[config.mk]
export PLATFORM = asap7
export DESIGN_NAME = matrix_row_driver
export DESIGN_NICKNAME = d
export VERILOG_FILES = /design/src/rtl/matrix_row_driver.sv
export SDC_FILE = /design/constraint.sdc
export NUM_CORES = 1
export LEC_CHECK = 0
export BUFFER_PORTS_ARGS = -buffer_cell BUFx4_ASAP7_75t_R
export CAP_MARGIN = 20
export CELL_PAD_IN_SITES_DETAIL_PLACEMENT = 1
export CELL_PAD_IN_SITES_GLOBAL_PLACEMENT = 1
export CORE_ASPECT_RATIO = 1.25
export CORE_MARGIN = 1.5
export CORE_UTILIZATION = 40
export CORNER = TC
export DETAILED_ROUTE_END_ITERATION = 8
export PLACE_DENSITY = 0.66
export SLEW_MARGIN = 20
export SYNTH_ARGS = -nofsm -noshare
export SYNTH_HDL_FRONTEND = slang
export SYNTH_SLANG_ARGS = --single-unit
[constraint.sdc]
# times in ps, capacitances in fF
create_clock -name clock -period 520 [get_ports clock]
set_clock_uncertainty 5 [all_clocks]
set_input_delay 52 -clock clock [delete_from_list [all_inputs] [get_ports clock]]
set_output_delay 52 -clock clock [all_outputs]
set_load 2 [all_outputs]
[src/rtl/matrix_row_driver.sv]
// Row-side driver for a 5-column LED matrix scan: double-buffered frame storage,
// per-column dwell tick, blanking around column changes and frame-boundary bank swap.
module matrix_row_driver #(
    parameter int unsigned ROWS  = 7,
    parameter int unsigned DWELL = 1000,
    parameter int unsigned BLANK = 8
) (
    input  logic            clock,
    input  logic            reset,
    input  logic [4:0]      column,
    output logic            advance,
    output logic [ROWS-1:0] row,
    input  logic            wr_valid,
    output logic            wr_ready,
    input  logic [2:0]      wr_col,
    input  logic [ROWS-1:0] wr_data,
    input  logic            commit,
    output logic            commit_pending,
    output logic            frame_start,
    output logic            col_fault
);

    localparam int unsigned NumCols = 5;
    localparam int unsigned CntW    = $clog2(DWELL);
    localparam int unsigned BlkW    = (BLANK > 0) ? $clog2(BLANK + 1) : 1;
    localparam logic [CntW-1:0] CntLast = CntW'(DWELL - 1);
    localparam logic [BlkW-1:0] BlkLoad = BlkW'(BLANK);
    localparam logic [4:0]      LastCol = 5'b10000;

    logic [CntW-1:0] dwell_q, dwell_d;
    logic [BlkW-1:0] blank_q, blank_d;
    logic [4:0]      column_q, column_d;
    logic [ROWS-1:0] row_q, row_d;
    logic            sel_q, sel_d;
    logic            commit_pending_q, commit_pending_d;
    logic            frame_start_q, frame_start_d;
    logic            col_fault_q, col_fault_d;
    logic [ROWS-1:0] bank_q [2][NumCols];
    logic [ROWS-1:0] bank_d [2][NumCols];

    logic            one_hot;
    logic            col_changed;
    logic            swap;
    logic [ROWS-1:0] front_row;

    always_comb begin
        one_hot     = (column != '0) && ((column & (column - 5'd1)) == '0);
        col_changed = (column != column_q);
        advance     = (dwell_q == CntLast);
        wr_ready    = !commit_pending_q;
        // Swap only as the last column is leaving, so a frame is never shown half old/half new.
        swap        = commit_pending_q && advance && (column == LastCol);

        dwell_d  = advance ? '0 : dwell_q + 1'b1;
        column_d = column;

        if (col_changed) begin
            blank_d = BlkLoad;
        end else if (blank_q != '0) begin
            blank_d = blank_q - 1'b1;
        end else begin
            blank_d = '0;
        end

        front_row = '0;
        for (int k = 0; k < NumCols; k++) begin
            if (column[k]) begin
                front_row = front_row | bank_q[sel_q][k];
            end
        end
        // Blank on the change edge itself, then until the counter runs out.
        row_d = (one_hot && (blank_d == '0)) ? front_row : '0;

        col_fault_d = col_fault_q | !one_hot;

        bank_d = bank_q;
        if (wr_valid && wr_ready && (wr_col < 3'(NumCols))) begin
            bank_d[!sel_q][wr_col] = wr_data;
        end

        sel_d            = sel_q ^ swap;
        commit_pending_d = (commit_pending_q && !swap) || commit;
        frame_start_d    = swap;
    end

    always_ff @(posedge clock or posedge reset) begin
        if (reset) begin
            dwell_q          <= '0;
            blank_q          <= '0;
            column_q         <= '0;
            row_q            <= '0;
            sel_q            <= 1'b0;
            commit_pending_q <= 1'b0;
            frame_start_q    <= 1'b0;
            col_fault_q      <= 1'b0;
            for (int b = 0; b < 2; b++) begin
                for (int k = 0; k < NumCols; k++) begin
                    bank_q[b][k] <= '0;
                end
            end
        end else begin
            dwell_q          <= dwell_d;
            blank_q          <= blank_d;
            column_q         <= column_d;
            row_q            <= row_d;
            sel_q            <= sel_d;
            commit_pending_q <= commit_pending_d;
            frame_start_q    <= frame_start_d;
            col_fault_q      <= col_fault_d;
            bank_q           <= bank_d;
        end
    end

    assign row            = row_q;
    assign commit_pending = commit_pending_q;
    assign frame_start    = frame_start_q;
    assign col_fault      = col_fault_q;

endmodule

[asap7_excerpts/config.mk]
# From asap7/config.mk (excerpt)
# A value set with ?= is a default, which the design's own settings replace.
export DONT_USE_CELLS          = *x1p*_ASAP7* *xp*_ASAP7*
export DONT_USE_CELLS          += SDF* ICG*
export IO_PLACER_H             ?= M4
export IO_PLACER_V             ?= M5
export MIN_ROUTING_LAYER       ?= M2
export MIN_CLK_ROUTING_LAYER   ?= M4
export MAX_ROUTING_LAYER       ?= M7
[asap7_excerpts/tech.lef]
# From asap7/lef/asap7_tech_1x_201209.lef (excerpt)
LAYER M2
  TYPE ROUTING ;
  DIRECTION HORIZONTAL ;
  WIDTH 0.018 ;
  PITCH 0.045 0.036 ;
END M2
LAYER M3
  TYPE ROUTING ;
  DIRECTION VERTICAL ;
  PITCH 0.036 ;
  WIDTH 0.018 ;
END M3
LAYER M4
  TYPE ROUTING ;
  DIRECTION HORIZONTAL ;
  PITCH 0.048 ;
  WIDTH 0.024 ;
END M4
LAYER M5
  TYPE ROUTING ;
  DIRECTION VERTICAL ;
  PITCH 0.048 ;
  WIDTH 0.024 ;
END M5
LAYER M6
  TYPE ROUTING ;
  DIRECTION HORIZONTAL ;
  PITCH 0.064 ;
  WIDTH 0.032 ;
END M6
LAYER M7
  TYPE ROUTING ;
  DIRECTION VERTICAL ;
  PITCH 0.064 ;
  WIDTH 0.032 ;
  TYPE ROUTING ;
  DIRECTION VERTICAL ;
END M7
# From asap7/lef/asap7sc7p5t_28_R_1x_220121a.lef (excerpt)
SITE asap7sc7p5t
  CLASS CORE ;
  SIZE 0.054 BY 0.270 ;
END asap7sc7p5t
[asap7_excerpts/setRC.tcl]
# From asap7/setRC.tcl (excerpt)
# kohm/um and fF/um, for estimates until the routed wires are extracted.
set_layer_rc -layer M2 -resistance 4.62311E-02 -capacitance 1.84542E-01
set_layer_rc -layer M3 -resistance 3.63251E-02 -capacitance 1.53955E-01
set_layer_rc -layer M4 -resistance 2.03083E-02 -capacitance 1.89434E-01
set_layer_rc -layer M5 -resistance 1.93005E-02 -capacitance 1.71593E-01
set_layer_rc -layer M6 -resistance 1.18619E-02 -capacitance 1.76146E-01
set_layer_rc -layer M7 -resistance 1.25311E-02 -capacitance 1.47030E-01
set_wire_rc -signal -resistance 3.23151E-02 -capacitance 1.73323E-01
set_wire_rc -clock -resistance 5.13971E-02 -capacitance 1.44549E-01
[asap7_excerpts/cells.lib]
/* An excerpt, not the whole library; the values are those that the flow read. It holds, for a
   selection of cell families, the type with the most instances after synthesis of the first run. It
   also covers part of the worst setup path after layout of the first run. Delay tables are given
   for some arcs of that path. The other tables are samples, cut to their first index points. Units
   and nominal conditions, the same in each file, are given once. Everything else is left out. */
/* asap7/lib/NLDM/asap7sc7p5t_INVBUF_RVT_TT_nldm_220122.lib.gz */
library (asap7sc7p5t_INVBUF_RVT_TT_nldm_211120) {
  delay_model : table_lookup;
  capacitive_load_unit (1,ff);
  leakage_power_unit : "1pW";
  time_unit : "1ps";
  voltage_unit : "1V";
  nom_temperature : 25;
  nom_voltage : 0.7;
  operating_conditions (PVT_0P7V_25C) {
    process : 1;
    temperature : 25;
    voltage : 0.7;
  }
  lu_table_template (delay_template_7x7_x1) {
    variable_1 : input_net_transition;
    variable_2 : total_output_net_capacitance;
  }
  cell (INVx1_ASAP7_75t_R) {
    area : 0.04374;
    pin (Y) {
      direction : output;
      function : "!A";
      timing () {
        related_pin : "A";
        timing_sense : negative_unate;
        timing_type : combinational;
        cell_rise (delay_template_7x7_x1) {
          index_1 ("5, 10, 20, 40, 80, 160, 320");
          index_2 ("0.72, 1.44, 2.88, 5.76, 11.52, 23.04, 46.08");
          values ( \
            "6.90715, 9.84125, 15.5755, 26.9756, 49.6911, 95.0852, 185.841", \
            "8.69936, 11.6159, 17.3129, 28.738, 51.4415, 96.774, 187.526", \
            "11.5932, 15.2686, 21.1646, 32.4575, 55.0418, 100.506, 191.151", \
            "15.6899, 20.6986, 28.2361, 39.9619, 62.513, 107.798, 198.791", \
            "21.0838, 28.1233, 38.7407, 54.3196, 77.9532, 123.03, 213.516", \
            "28.5652, 38.3047, 53.061, 74.7708, 106.1, 154.007, 243.749", \
            "38.8422, 52.0426, 72.259, 102.852, 146.785, 210.057, 305.864" \
          );
        }
      }
    }
    pin (A) {
      direction : input;
      capacitance : 0.619928;
    }
  }
}
/* asap7/lib/NLDM/asap7sc7p5t_OA_RVT_TT_nldm_211120.lib.gz */
library (asap7sc7p5t_OA_RVT_TT_nldm_211120) {
  cell (OA21x2_ASAP7_75t_R) {
    area : 0.10206;
    leakage_power () {
      value : 177.822;
    }
    pin (Y) {
      direction : output;
      function : "(A1 * B) + (A2 * B)";
    }
    pin (A1) {
      direction : input;
      capacitance : 0.554684;
    }
    pin (A2) {
      direction : input;
      capacitance : 0.584891;
    }
    pin (B) {
      direction : input;
      capacitance : 0.572654;
    }
  }
}
/* asap7/lib/NLDM/asap7sc7p5t_SEQ_RVT_TT_nldm_220123.lib */
library (asap7sc7p5t_SEQ_RVT_TT_nldm_220123) {
  power_lut_template (passive_power_template_7x1) {
    variable_1 : input_transition_time;
  }
  cell (DFFASRHQNx1_ASAP7_75t_R) {
    area : 0.37908;
    leakage_power () {
      value : 288.555;
    }
    pin (QN) {
      direction : output;
      function : "IQN";
    }
    pin (CLK) {
      direction : input;
      capacitance : 0.462899;
      internal_power () {
        when : "(!D * !RESETN * !SETN * !QN)";
        rise_power (passive_power_template_7x1) {
          index_1 ("5, 10");
          values ( \
            "0.267014, 0.264108" \
          );
        }
      }
    }
    pin (D) {
      direction : input;
      capacitance : 0.561679;
    }
    pin (RESETN) {
      direction : input;
      capacitance : 0.73979;
    }
    pin (SETN) {
      direction : input;
      capacitance : 1.07945;
    }
    ff (IQN,IQNN) {
      clear : "!SETN";
      clocked_on : "CLK";
      next_state : "!D";
      preset : "!RESETN";
    }
  }
}
/* asap7/lib/NLDM/asap7sc7p5t_SIMPLE_RVT_TT_nldm_211120.lib.gz */
library (asap7sc7p5t_SIMPLE_RVT_TT_nldm_211120) {
  lu_table_template (delay_template_7x7_x1) {
    variable_1 : input_net_transition;
    variable_2 : total_output_net_capacitance;
  }
  cell (NAND2x1_ASAP7_75t_R) {
    area : 0.08748;
    leakage_power () {
      value : 91.2355;
    }
    pin (Y) {
      direction : output;
      function : "(!A) + (!B)";
    }
    pin (A) {
      direction : input;
      capacitance : 0.990183;
    }
    pin (B) {
      direction : input;
      capacitance : 0.990331;
    }
  }
  cell (OR5x2_ASAP7_75t_R) {
    area : 0.13122;
    pin (Y) {
      direction : output;
      function : "(A) + (B) + (C) + (D) + (E)";
      timing () {
        related_pin : "C";
        timing_sense : positive_unate;
        timing_type : combinational;
        cell_fall (delay_template_7x7_x1) {
          index_1 ("5, 10, 20, 40, 80, 160, 320");
          index_2 ("1.44, 2.88, 5.76, 11.52, 23.04, 46.08, 92.16");
          values ( \
            "53.2552, 58.4518, 66.5932, 79.506, 101.259, 140.421, 215.876", \
            "54.3996, 59.6057, 67.7234, 80.67, 102.407, 141.558, 217.028", \
            "56.4595, 61.6536, 69.7851, 82.7386, 104.453, 143.644, 219.075", \
            "60.275, 65.476, 73.6096, 86.5633, 108.294, 147.463, 222.909", \
            "67.45, 72.6441, 80.8973, 93.8941, 115.574, 154.689, 230.117", \
            "78.4742, 83.9434, 92.4244, 105.734, 127.87, 167.446, 242.964", \
            "95.5732, 101.402, 110.337, 124.062, 146.589, 186.541, 262.612" \
          );
        }
      }
    }
    pin (A) {
      direction : input;
      capacitance : 0.517105;
    }
    pin (B) {
      direction : input;
      capacitance : 0.469478;
    }
    pin (C) {
      direction : input;
      capacitance : 0.467634;
    }
    pin (D) {
      direction : input;
      capacitance : 0.469152;
    }
    pin (E) {
      direction : input;
      capacitance : 0.506193;
    }
  }
}
== The excerpt's cells in the synthesized netlist of the first run ==
{| class="wikitable"
|+ Cells by type
! cell !! number !! area of all instances (um^2)
|-
| DFFASRHQNx1 || 100 || 37.908
|-
| OA21x2 || 73 || 7.450
|-
| NAND2x1 || 71 || 6.211
|-
| INVx1 || 44 || 1.925
|-
| OR5x2 || 1 || 0.131
|-
| other types (26) || 155 || 16.811
|-
| all cells || 444 || 70.436
|}

== Worst setup path after layout of the first run, arc by arc ==
With extracted wires. A load is pins plus wire; the timer also models wire resistance, so a delay can differ from the table's value at that load.

* Path kind: register -> output
* Clock arrival at the launching flip-flop: 65.0 ps

{| class="wikitable"
|+ Arc by arc
! cell !! timing arc !! transitions !! wire delay to the input (ps) !! input transition (ps) !! output load (fF) !! arc delay (ps)
|-
| DFFASRHQNx1 || CLK -> QN || rise -> fall || 0.0 || 27.9 || 3.35 || 76.6
|-
| OR4x1 || C -> Y || fall -> fall || 0.1 || 41.9 || 2.38 || 51.5
|-
| OR5x2 || C -> Y || fall -> fall || 0.2 || 26.2 || 4.45 || 66.8
|-
| INVx1 || A -> Y || fall -> rise || 0.2 || 33.3 || 0.59 || 13.5
|-
| BUFx4 || A -> Y || rise -> rise || 0.0 || 14.5 || 2.16 || 26.0
|}

* Arrival time: 300.1 ps
* Data required time: 463.0 ps
* Setup slack: 162.9 ps

==> results_dict.tcl, run 1 <==
set metrics [dict create \
    rsz0062_at_grt "no" \
    std_cell_rows 54 \
    cp_max_fo 6 \
    status "finished, final reports clean" \
    wl_m3_um 713 \
    layout-drive-gt1-share 0.2792 \
    syn_inst 444 \
    viasPerCell 6.760 \
    final_nets 580 \
    globalplace.congestion 0.5358 \
    crit_path_end_kind "primary output" \
    slew_violations 0 \
    numClockSinks 100 \
    synth_warnings 1 \
    post-route-util 0.4701 \
    avgSynthCellArea_um2 0.1586 \
    arrival_ps 300 \
    worstSetupStartpoint "dwell_q[5]$_DFF_PP0_" \
    drt_drc_violations_left 0 \
    ys_ff_latch 100 \
    p_int_uw 246.1 \
    ios 31 \
    htreeDepth 3 \
    final-hold-violation-count 0 \
    tightest_slew_ps 172.5 \
    hold_class "in -> reg" \
    diodes 0 \
    timing.rr.start "dwell_q[5]$_DFF_PP0_" \
    grt_pass1_wl_um 2302 \
    drt-initial-drc-count 94 \
    vdd_ir_drop_max_v 0.001391 \
    clkPwrFrac 0.363 \
    grt_pass1_vias 4137 \
    coreArea_um2 172.4 \
    power_density_nw_per_um2 4307 \
    clock_path_buffers 2 \
    fin_crit_sh 0.6867 \
    start_kind "flop" \
    grt_max_degree 53 \
    grt_usage 0.06790 \
    dr.pass1.iters 2 \
    hold_start "commit" \
    dieArea_um2 265.2 \
    p_leak_nw 61.96 \
    syn_area_um2 70.44 \
    pwr-share-seq 0.525 \
    portBuffers 30 \
    m2Wirelength_um 622 \
    setup_tns_ps 0 \
    fin_crit_ps 357.1 \
    wire_per_inst_um 2.169 \
    path_clk_slew_ps 28 \
    maxCapViolCount 0 \
    place_hpwl_um 1009 \
    switchingPower_uw 102.9 \
    ys_seq_area_frac 0.5382 \
    vias 4556 \
    cts_tree "done" \
    worst-setup-path-type "reg -> out" \
    comb_power_share 0.112 \
    setup_viol 0 \
    fill_cells 1078 \
    slew_headroom 0.4610 \
    fmax_ghz 2.801 \
    finalWirelength_um 1462 \
    start_util 0.4085 \
    switching_share 0.2948 \
    cts_root_buf "BUFx4" \
    worstPathRequired_ps 463 \
    cts_buffers 9 \
    gr-total-overflow 0 \
    synth_cell_type_count 31 \
    clkLatencyLatePin_ps 67 \
    cts_resized 0 \
    ant_nets 0 \
    die_x_um 14.87 \
    dr_wl_m4_um 100 \
    die_y_um 17.84 \
    area_growth_pct 15.07 \
]
synth_stat cells:
cell type      n  area (um^2)
OR4x1          4       0.4082
NAND3x1        1       0.1604
AO21x1        18        1.575
XNOR2x2        5       0.8019
OR2x2          2       0.1750
AND3x1         4       0.3499
AND5x1         1       0.1166
NOR2x2         1       0.1458
NOR3x1         1       0.1604
AND4x1         2       0.2041
AO221x1        7        1.021
NOR2x1         4       0.3499
NAND2x1       71        6.211
OAI22x1       21        3.062
BUFx2         27        1.968
TIEHIx1        1      0.04374
OA21x2        73        7.450
OR3x1         11       0.9623
AND2x2         5       0.4374
XOR2x2         6       0.9623
INVx1         44        1.925
AOI21x1        1       0.1166
OAI21x1       11        1.283
OR5x1          6       0.6998
OA211x2        8       0.9331
XNOR2x1        2       0.3499
DFFASRHQNx1  100        37.91
BUFx3          4       0.3499
INVx2          1      0.05832
OR5x2          1       0.1312
OR4x2          1       0.1166
worst paths after layout:
check                           cells past startpoint  slack, ps                  endpoint
max in group asynchronous                           3        371     bank_q[4]$_DFFE_PP0P_
min in group asynchronous                           2         17      dwell_q[1]$_DFF_PP0_
worst max register to register                      5        210           sel_q$_DFF_PP0_
worst max-delay path                                4        163                   advance
worst min-delay path                                2          5  commit_pending$_DFF_PP0_
worst min register to register                      0         50      dwell_q[0]$_DFF_PP0_
metrics by stage:
stage	hold slack, ps	power (mW)	setup slack, ps	cells	instance area, um^2
after floorplan	36.62	0.2197	197.7	543	74.77
after global placement	48.80	0.2273	210.1	653	79.01
after detailed placement	48.89	0.2277	204.7	653	79.01
after CTS	2.613	0.3522	157.1	674	81.05
after global routing	0.5900	0.3604	150.8	674	81.05
final	5.267	0.3491	162.9	674	81.05
cell type report:
cell class	count	area, um^2	area share
sequential	100	37.91	0.4677
multi-input combinational	267	28.18	0.3477
tie	100	4.374	0.05397
timing repair buffer	38	3.747	0.04623
tap	108	3.149	0.03886
inverter	45	2.012	0.02482
clock buffer	13	1.443	0.01781
clock inverter	3	0.2333	0.002878
repair_timing:
action / CTS / global route
hold buffers: 5 / 0
hold endpoints to repair: 5 / 0
setup buffers: 0 / 0
logic make-up (layout without fill, tap and decap cells):
family                    count (synthesis)  after routing  synth area share
other                                     1            100         0.0006210
AOI/OAI and AO/OA                       139            139            0.2192
xor gates and xnor gates                 13             13           0.03001
buffers and inverters                    76             99           0.06106
DFF                                     100            100            0.5382
and+or+nand+nor                         115            115            0.1509
flip-flops by register name, summed over array words and instances, names as in the netlist:
signal and flops:
frame_start 1, row 7, bank_q 70, column_q 5, dwell_q 10, sel_q 1, blank_q 4, col_fault 1
commit_pending 1
layout by cell type, fill, tap and decap left out, types with 5 or more instances in the layout:
cell type,instances
OAI21x1,11
XNOR2x2,5
OR5x1,6
OA21x2,73
AND2x2,5
OA211x2,8
BUFx2,7
AO21x1,18
TIEHIx1,100
BUFx4,39
OR3x1,11
OAI22x1,21
INVx1,43
AO221x1,7
NAND2x1,71
XOR2x2,6
DFFASRHQNx1,100
power groups by stage:
stage                     sequential (mW)  clock, mW  combinational, mW
after CTS                           0.183      0.130             0.0391
after detailed placement            0.189          0             0.0384
after floorplan                     0.190          0             0.0297
final                               0.183      0.127             0.0391
after global placement              0.189          0             0.0381
after global routing                0.183      0.136             0.0415
worst max-delay path: stages, from the launching register on:
cell	delay, ps
DFFASRHQNx1	77
OR4x1	51
OR5x2	67
INVx1	13
BUFx4	26
routing by layer:
layer,up-vias,GRT usage,share of wire
M1,1627,-,-
M2,2719,0.1646,0.43
M3,187,0.1320,0.49
M4,23,0.01766,0.068
M5,0,0.01852,0.018
M6,0,0,0
M7,-,0,0
(Power assumes the default switching activity.)
==> run 2: changes to the inputs <==
--- a/config.mk
+++ b/config.mk
@@ -14,7 +14,7 @@
 export CORE_UTILIZATION = 40
 export CORNER = TC
 export DETAILED_ROUTE_END_ITERATION = 8
-export PLACE_DENSITY = 0.66
+export PLACE_DENSITY = 0.69
 export SLEW_MARGIN = 20
 export SYNTH_ARGS = -nofsm -noshare
 export SYNTH_HDL_FRONTEND = slang
==> constraint.sdc (replaced) <==
# times in ps, capacitances in fF
create_clock -name clock -period 300 [get_ports clock]
set_clock_uncertainty 5 [all_clocks]
set_input_delay 30 -clock clock [delete_from_list [all_inputs] [get_ports clock]]
set_output_delay 30 -clock clock [all_outputs]
set_load 2 [all_outputs]
==> run 2 against run 1 <==
The run now ends with setup timing unresolved. Via count up 1.8%. Largest cell class unchanged. Utilization rose by 2.1 points. Worst setup slack worse by 170 ps. Clock power rose by 84%. Sequential power increased by 74%. Non-clock buffer count is 37 higher. Worst hold slack improved by 1.6 ps. First-iteration DRC count grew 8.5%. Register-to-register slack lost 210 ps. Total power increased by 79%. Wire length increased by 2.2%.
==> results_dict.tcl, run 2 (synthesized netlist as in run 1, its figures left out) <==
set metrics [dict create \
    status "finished with violations" \
    violations "setup timing" \
    p_leak_nw 68.29 \
    clock_path_buffers 2 \
    dr.pass1.iters 3 \
    hold_class "in -> reg" \
    fin_ws_ps -4.526 \
    die_y_um 17.84 \
    grt_max_degree 37 \
    path_clk_slew_ps 28 \
    final_nets 617 \
    post-route-util 0.4908 \
    std_cell_rows 54 \
    slew_headroom 0.6045 \
    start_util 0.4085 \
    layout_common_cells "DFFASRHQNx1 (100), TIEHIx1 (100), OA21x2 (73)" \
    layout-drive-gt1-share 0.3250 \
    htreeDepth 3 \
    final_area_um2 84.62 \
    vdd_ir_drop_max_v 0.002073 \
    arrival_ps 347 \
    crit_path_end_kind "flop" \
    globalplace.congestion 0.5361 \
    coreArea_um2 172.4 \
    portBuffers 30 \
    cts_tree "done" \
    power_density_nw_per_um2 7381 \
    viasPerCell 6.522 \
    place_hpwl_um 1046 \
    vias 4637 \
    start_kind "flop" \
    fin_crit_ps 304.5 \
    gr-total-overflow 0 \
    slew_violations 0 \
    grt_usage 0.07085 \
    top_register "bank_q" \
    grt_pass1_vias 4412 \
    ios 31 \
    dieArea_um2 265.2 \
    placed_area_um2 80.99 \
    tightest_slew_ps 126.5 \
    finalWirelength_um 1494 \
    largest_register_ffs 70 \
    numClockSinks 100 \
    fmax_ghz 3.284 \
    area_growth_pct 20.14 \
    fin_crit_sh 1.015 \
    diodes 0 \
    clkLatencyLatePin_ps 69 \
    whs_ps 6.892 \
    drt_drc_violations_left 0 \
    maxCapViolCount 0 \
    cts_root_buf "BUFx4" \
    cp_max_fo 2 \
    final-hold-violation-count 0 \
    cts_buffers 9 \
    power_uw 624.6 \
    ant_nets 0 \
    die_x_um 14.87 \
    worst-setup-path-type "reg -> reg" \
    setup_viol 2 \
    wire_per_inst_um 2.101 \
    rsz0062_at_grt "yes" \
    grt_pass1_wl_um 2419 \
    worstPathRequired_ps 342 \
    drt-initial-drc-count 102 \
]
run 2: final timing paths:
| kind | from | end | slack, ps | cells after the start |
|---|---|---|---|---|
| max | dwell_q[6]$_DFF_PP0_ | sel_q$_DFF_PP0_ | -5 | 6 |
| min in group asynchronous | reset | frame_start$_DFF_PP0_ | 15 | 4 |
| min | column[1] | column_q[1]$_DFF_PP0_ | 7 | 3 |
| min reg2reg | col_fault$_DFF_PP0_ | col_fault$_DFF_PP0_ | 51 | 1 |
| max reg2reg | dwell_q[6]$_DFF_PP0_ | sel_q$_DFF_PP0_ | -5 | 6 |
| max in group asynchronous | reset | dwell_q[4]$_DFF_PP0_ | 186 | 5 |
run 2: stage by stage:
stage	std cells	setup TNS, ps	worst slack (ps)
final	711	-5.456	-4.526
after global routing	711	-22.24	-11.75
after CTS	710	-9.309	-5.471
after detailed placement	673	0	13.01
after global placement	673	0	15.75
after floorplan	543	-1.728	-1.728
run 2: area by class of cell:
type	instances	area, um^2
Inverter	45	2.027
Clock inverter	4	0.3499
Fill cell	1144	87.80
Tap cell	108	3.149
Timing Repair Buffer	75	7.130
Clock buffer	12	1.502
Sequential cell	100	37.91
Multi-Input combinational cell	267	28.18
Tie cell	100	4.374
run 2: report_power, final:
| part | internal [mW] | switching [mW] |
|---|---|---|
| logic | 0.0289 | 0.0441 |
| clock network | 0.0999 | 0.134 |
| registers | 0.312 | 0.00585 |
| total | 0.441 | 0.184 |
run 2: worst max-delay path, cell delays in order, from the launching register on:
cell         delay, ps
DFFASRHQNx1         65
OR4x1               45
OR5x2               61
BUFx6f              22
OR4x2               49
NOR2x2              15
XNOR2x1             23
run 2: layer usage:
metal | routed length, um | vias to the layer above | global-route usage | part of all wire
M1 | - | 1701 | - | -
M2 | 629 | 2730 | 0.1699 | 0.42
M3 | 742 | 184 | 0.1427 | 0.50
M4 | 96 | 22 | 0.01460 | 0.064
M5 | 25 | 0 | 0.01867 | 0.017
M6 | 0 | 0 | 0 | 0
M7 | 0 | - | 0 | 0
run 2: timing repair:
action | 4_1_cts | 5_1_grt
setup buffers | 5 | 0
pin swaps | 3 | 1
resized for setup | 4 | 0
hold endpoints to repair | 109 | 1
setup endpoints to repair | 1 | 2
hold buffers | 17 | 1
==> run 3: changes to the inputs <==
--- a/config.mk
+++ b/config.mk
@@ -7,14 +7,12 @@
 export LEC_CHECK = 0
 export BUFFER_PORTS_ARGS = -buffer_cell BUFx4_ASAP7_75t_R
 export CAP_MARGIN = 20
-export CELL_PAD_IN_SITES_DETAIL_PLACEMENT = 1
-export CELL_PAD_IN_SITES_GLOBAL_PLACEMENT = 1
 export CORE_ASPECT_RATIO = 1.25
 export CORE_MARGIN = 1.5
 export CORE_UTILIZATION = 40
 export CORNER = TC
 export DETAILED_ROUTE_END_ITERATION = 8
-export PLACE_DENSITY = 0.69
+export PLACE_DENSITY = 0.59
 export SLEW_MARGIN = 20
 export SYNTH_ARGS = -nofsm -noshare
 export SYNTH_HDL_FRONTEND = slang
--- a/constraint.sdc
+++ b/constraint.sdc
@@ -3,4 +3,4 @@
 set_clock_uncertainty 5 [all_clocks]
 set_input_delay 30 -clock clock [delete_from_list [all_inputs] [get_ports clock]]
 set_output_delay 30 -clock clock [all_outputs]
-set_load 2 [all_outputs]
+set_load 0.5 [all_outputs]
==> run 3 against run 2 <==
The run still ends with setup timing unresolved. Total power down 0.46%. Via count down 1.3%. Sequential cell count unchanged. Non-clock buffer count down 4. Design area down 0.10%. Sequential power about the same. Final cell count down 0.56%. Critical endpoint is now advance. Largest cell class unchanged.
==> results_dict.tcl, run 3 (synthesized netlist as in run 1, its figures left out) <==
set metrics [dict create \
    p_leak_nw 67.16 \
    die_y_um 17.84 \
    gr-total-overflow 0 \
    crit_buf_inv 3 \
    cp_slowest_cell "DFFASRHQNx1" \
    layout_common_cells "DFFASRHQNx1 (100), TIEHIx1 (100), OA21x2 (73)" \
    slew_violations 0 \
    worstPathRequired_ps 265 \
    numClockSinks 100 \
    cts_root_buf "BUFx4" \
    diodes 0 \
    fin_crit_ps 316.5 \
    grtUsagem4 0.01460 \
    hold_class "in -> reg" \
    cts_buffers 9 \
    globalplace.congestion 0.5319 \
    violations "setup timing" \
    maxCapViolCount 0 \
    drt_drc_violations_left 0 \
    top_register "bank_q" \
    multi_input_comb_area_um2 28.18 \
    ios 31 \
    final_nets 613 \
    crit_path_frequent_cell "BUFx6f" \
    power_uw 621.7 \
    portBuffers 30 \
    fill_cells 860 \
    largest_register_ffs 70 \
    dieArea_um2 265.2 \
    std_cell_rows 54 \
    worst-setup-path-type "reg -> out" \
    viasPerCell 6.477 \
    tightest_slew_ps 127.0 \
    finalWirelength_um 1393 \
    slew_headroom 0.6030 \
    htreeDepth 3 \
    coreArea_um2 172.4 \
    cts_tree "done" \
    busiest_layer "M2" \
    grt_pass1_wl_um 2241 \
    dr.pass1.iters 3 \
    grt_pass1_vias 4177 \
    clkLatencyLatePin_ps 68 \
    crit_path_end_kind "primary output" \
    setup_viol 1 \
    power_density_nw_per_um2 7355 \
    slowest_delay_ps 64 \
    drt-initial-drc-count 139 \
    grt_use_m3 0.1269 \
    cp_top_family "simple AND/OR/NAND/NOR gates" \
    clock_path_buffers 2 \
    cp_max_fo 3 \
    path_clk_slew_ps 32 \
    setup_tns_ps -16.52 \
    die_x_um 14.87 \
    grt_use_m2 0.1605 \
    cp_cell_sequence "OR4x1 > OR5x2 > BUFx6f > INVx3 > BUFx6f" \
    grt_usage 0.06553 \
    arrival_ps 282 \
    ant_nets 0 \
    final-hold-violation-count 0 \
    place_hpwl_um 969.1 \
    start_kind "flop" \
    start_util 0.4085 \
    seq_area_um2 37.91 \
    wire_per_inst_um 1.970 \
    vdd_ir_drop_max_v 0.002194 \
    grt_max_degree 37 \
    area_growth_pct 20.02 \
    fin_crit_sh 1.055 \
    fin_ws_ps -16.52 \
    vias 4579 \
    rsz0062_at_grt "yes" \
    layout-drive-gt1-share 0.3205 \
    status "finished with violations" \
    fmax_ghz 3.159 \
]
[run 3: area by class of cell]
cell class,instances,area share
timing repair buffer,71,0.07882
tie,100,0.05174
inverter,45,0.02415
sequential,100,0.4484
tap,108,0.03725
multi-input combinational,267,0.3334
clock inverter,5,0.01052
clock buffer,11,0.01570
[run 3: final timing paths]
| check | start | to | slack (ps) | depth (start not counted) |
|---|---|---|---|---|
| hold reg to reg | col_fault$_DFF_PP0_ | col_fault$_DFF_PP0_ | 49 | 1 |
| hold / removal | column[1] | column_q[1]$_DFF_PP0_ | 4 | 3 |
| min in group asynchronous | reset | bank_q[53]$_DFFE_PP0P_ | 16 | 4 |
| setup reg to reg | dwell_q[2]$_DFF_PP0_ | dwell_q[7]$_DFF_PP0_ | 10 | 5 |
| setup / recovery | dwell_q[8]$_DFF_PP0_ | advance | -17 | 5 |
| max in group asynchronous | reset | bank_q[20]$_DFFE_PP0P_ | 176 | 5 |
[run 3: report_power, final]
group          switching (mW)  total, mW  leakage (nW)  internal [mW]
sequential            0.00571      0.318          18.8          0.312
combinational          0.0437     0.0724          46.1         0.0286
clock                   0.140      0.232          2.25         0.0918
[run 3: what timing repair did]
action,4_1_cts,5_1_grt
setup endpoints to repair,1,1
hold endpoints to repair,109,0
hold buffers,18,0
setup buffers,1,0
pin swaps,2,2
gates resized for setup,5,0
cloned,0,0
[run 3: per-stage QoR]
stage	setup WS (ps)	util	hold WS (ps)	cells	area, um^2
floorplan	-1.728	-	14.62	543	74.78
global placement	13.32	0.4685	44.89	672	80.79
detailed placement	12.59	0.4685	45.51	672	80.79
CTS	-22.99	0.4903	3.358	707	84.53
global route	-28.67	0.4903	0.9686	707	84.53
finish	-16.52	0.4903	4.350	707	84.53
[run 3: worst min-delay path: stages]
cell and delay, ps:
BUFx2 15, BUFx4 29, BUFx2 22
[run 3: layer usage]
metal | routed length [um] | vias up
M1 | - | 1692
M2 | 585 | 2649
M3 | 676 | 217
M4 | 103 | 21
M5 | 27 | 0
M6 | 0 | 0
M7 | 0 | -
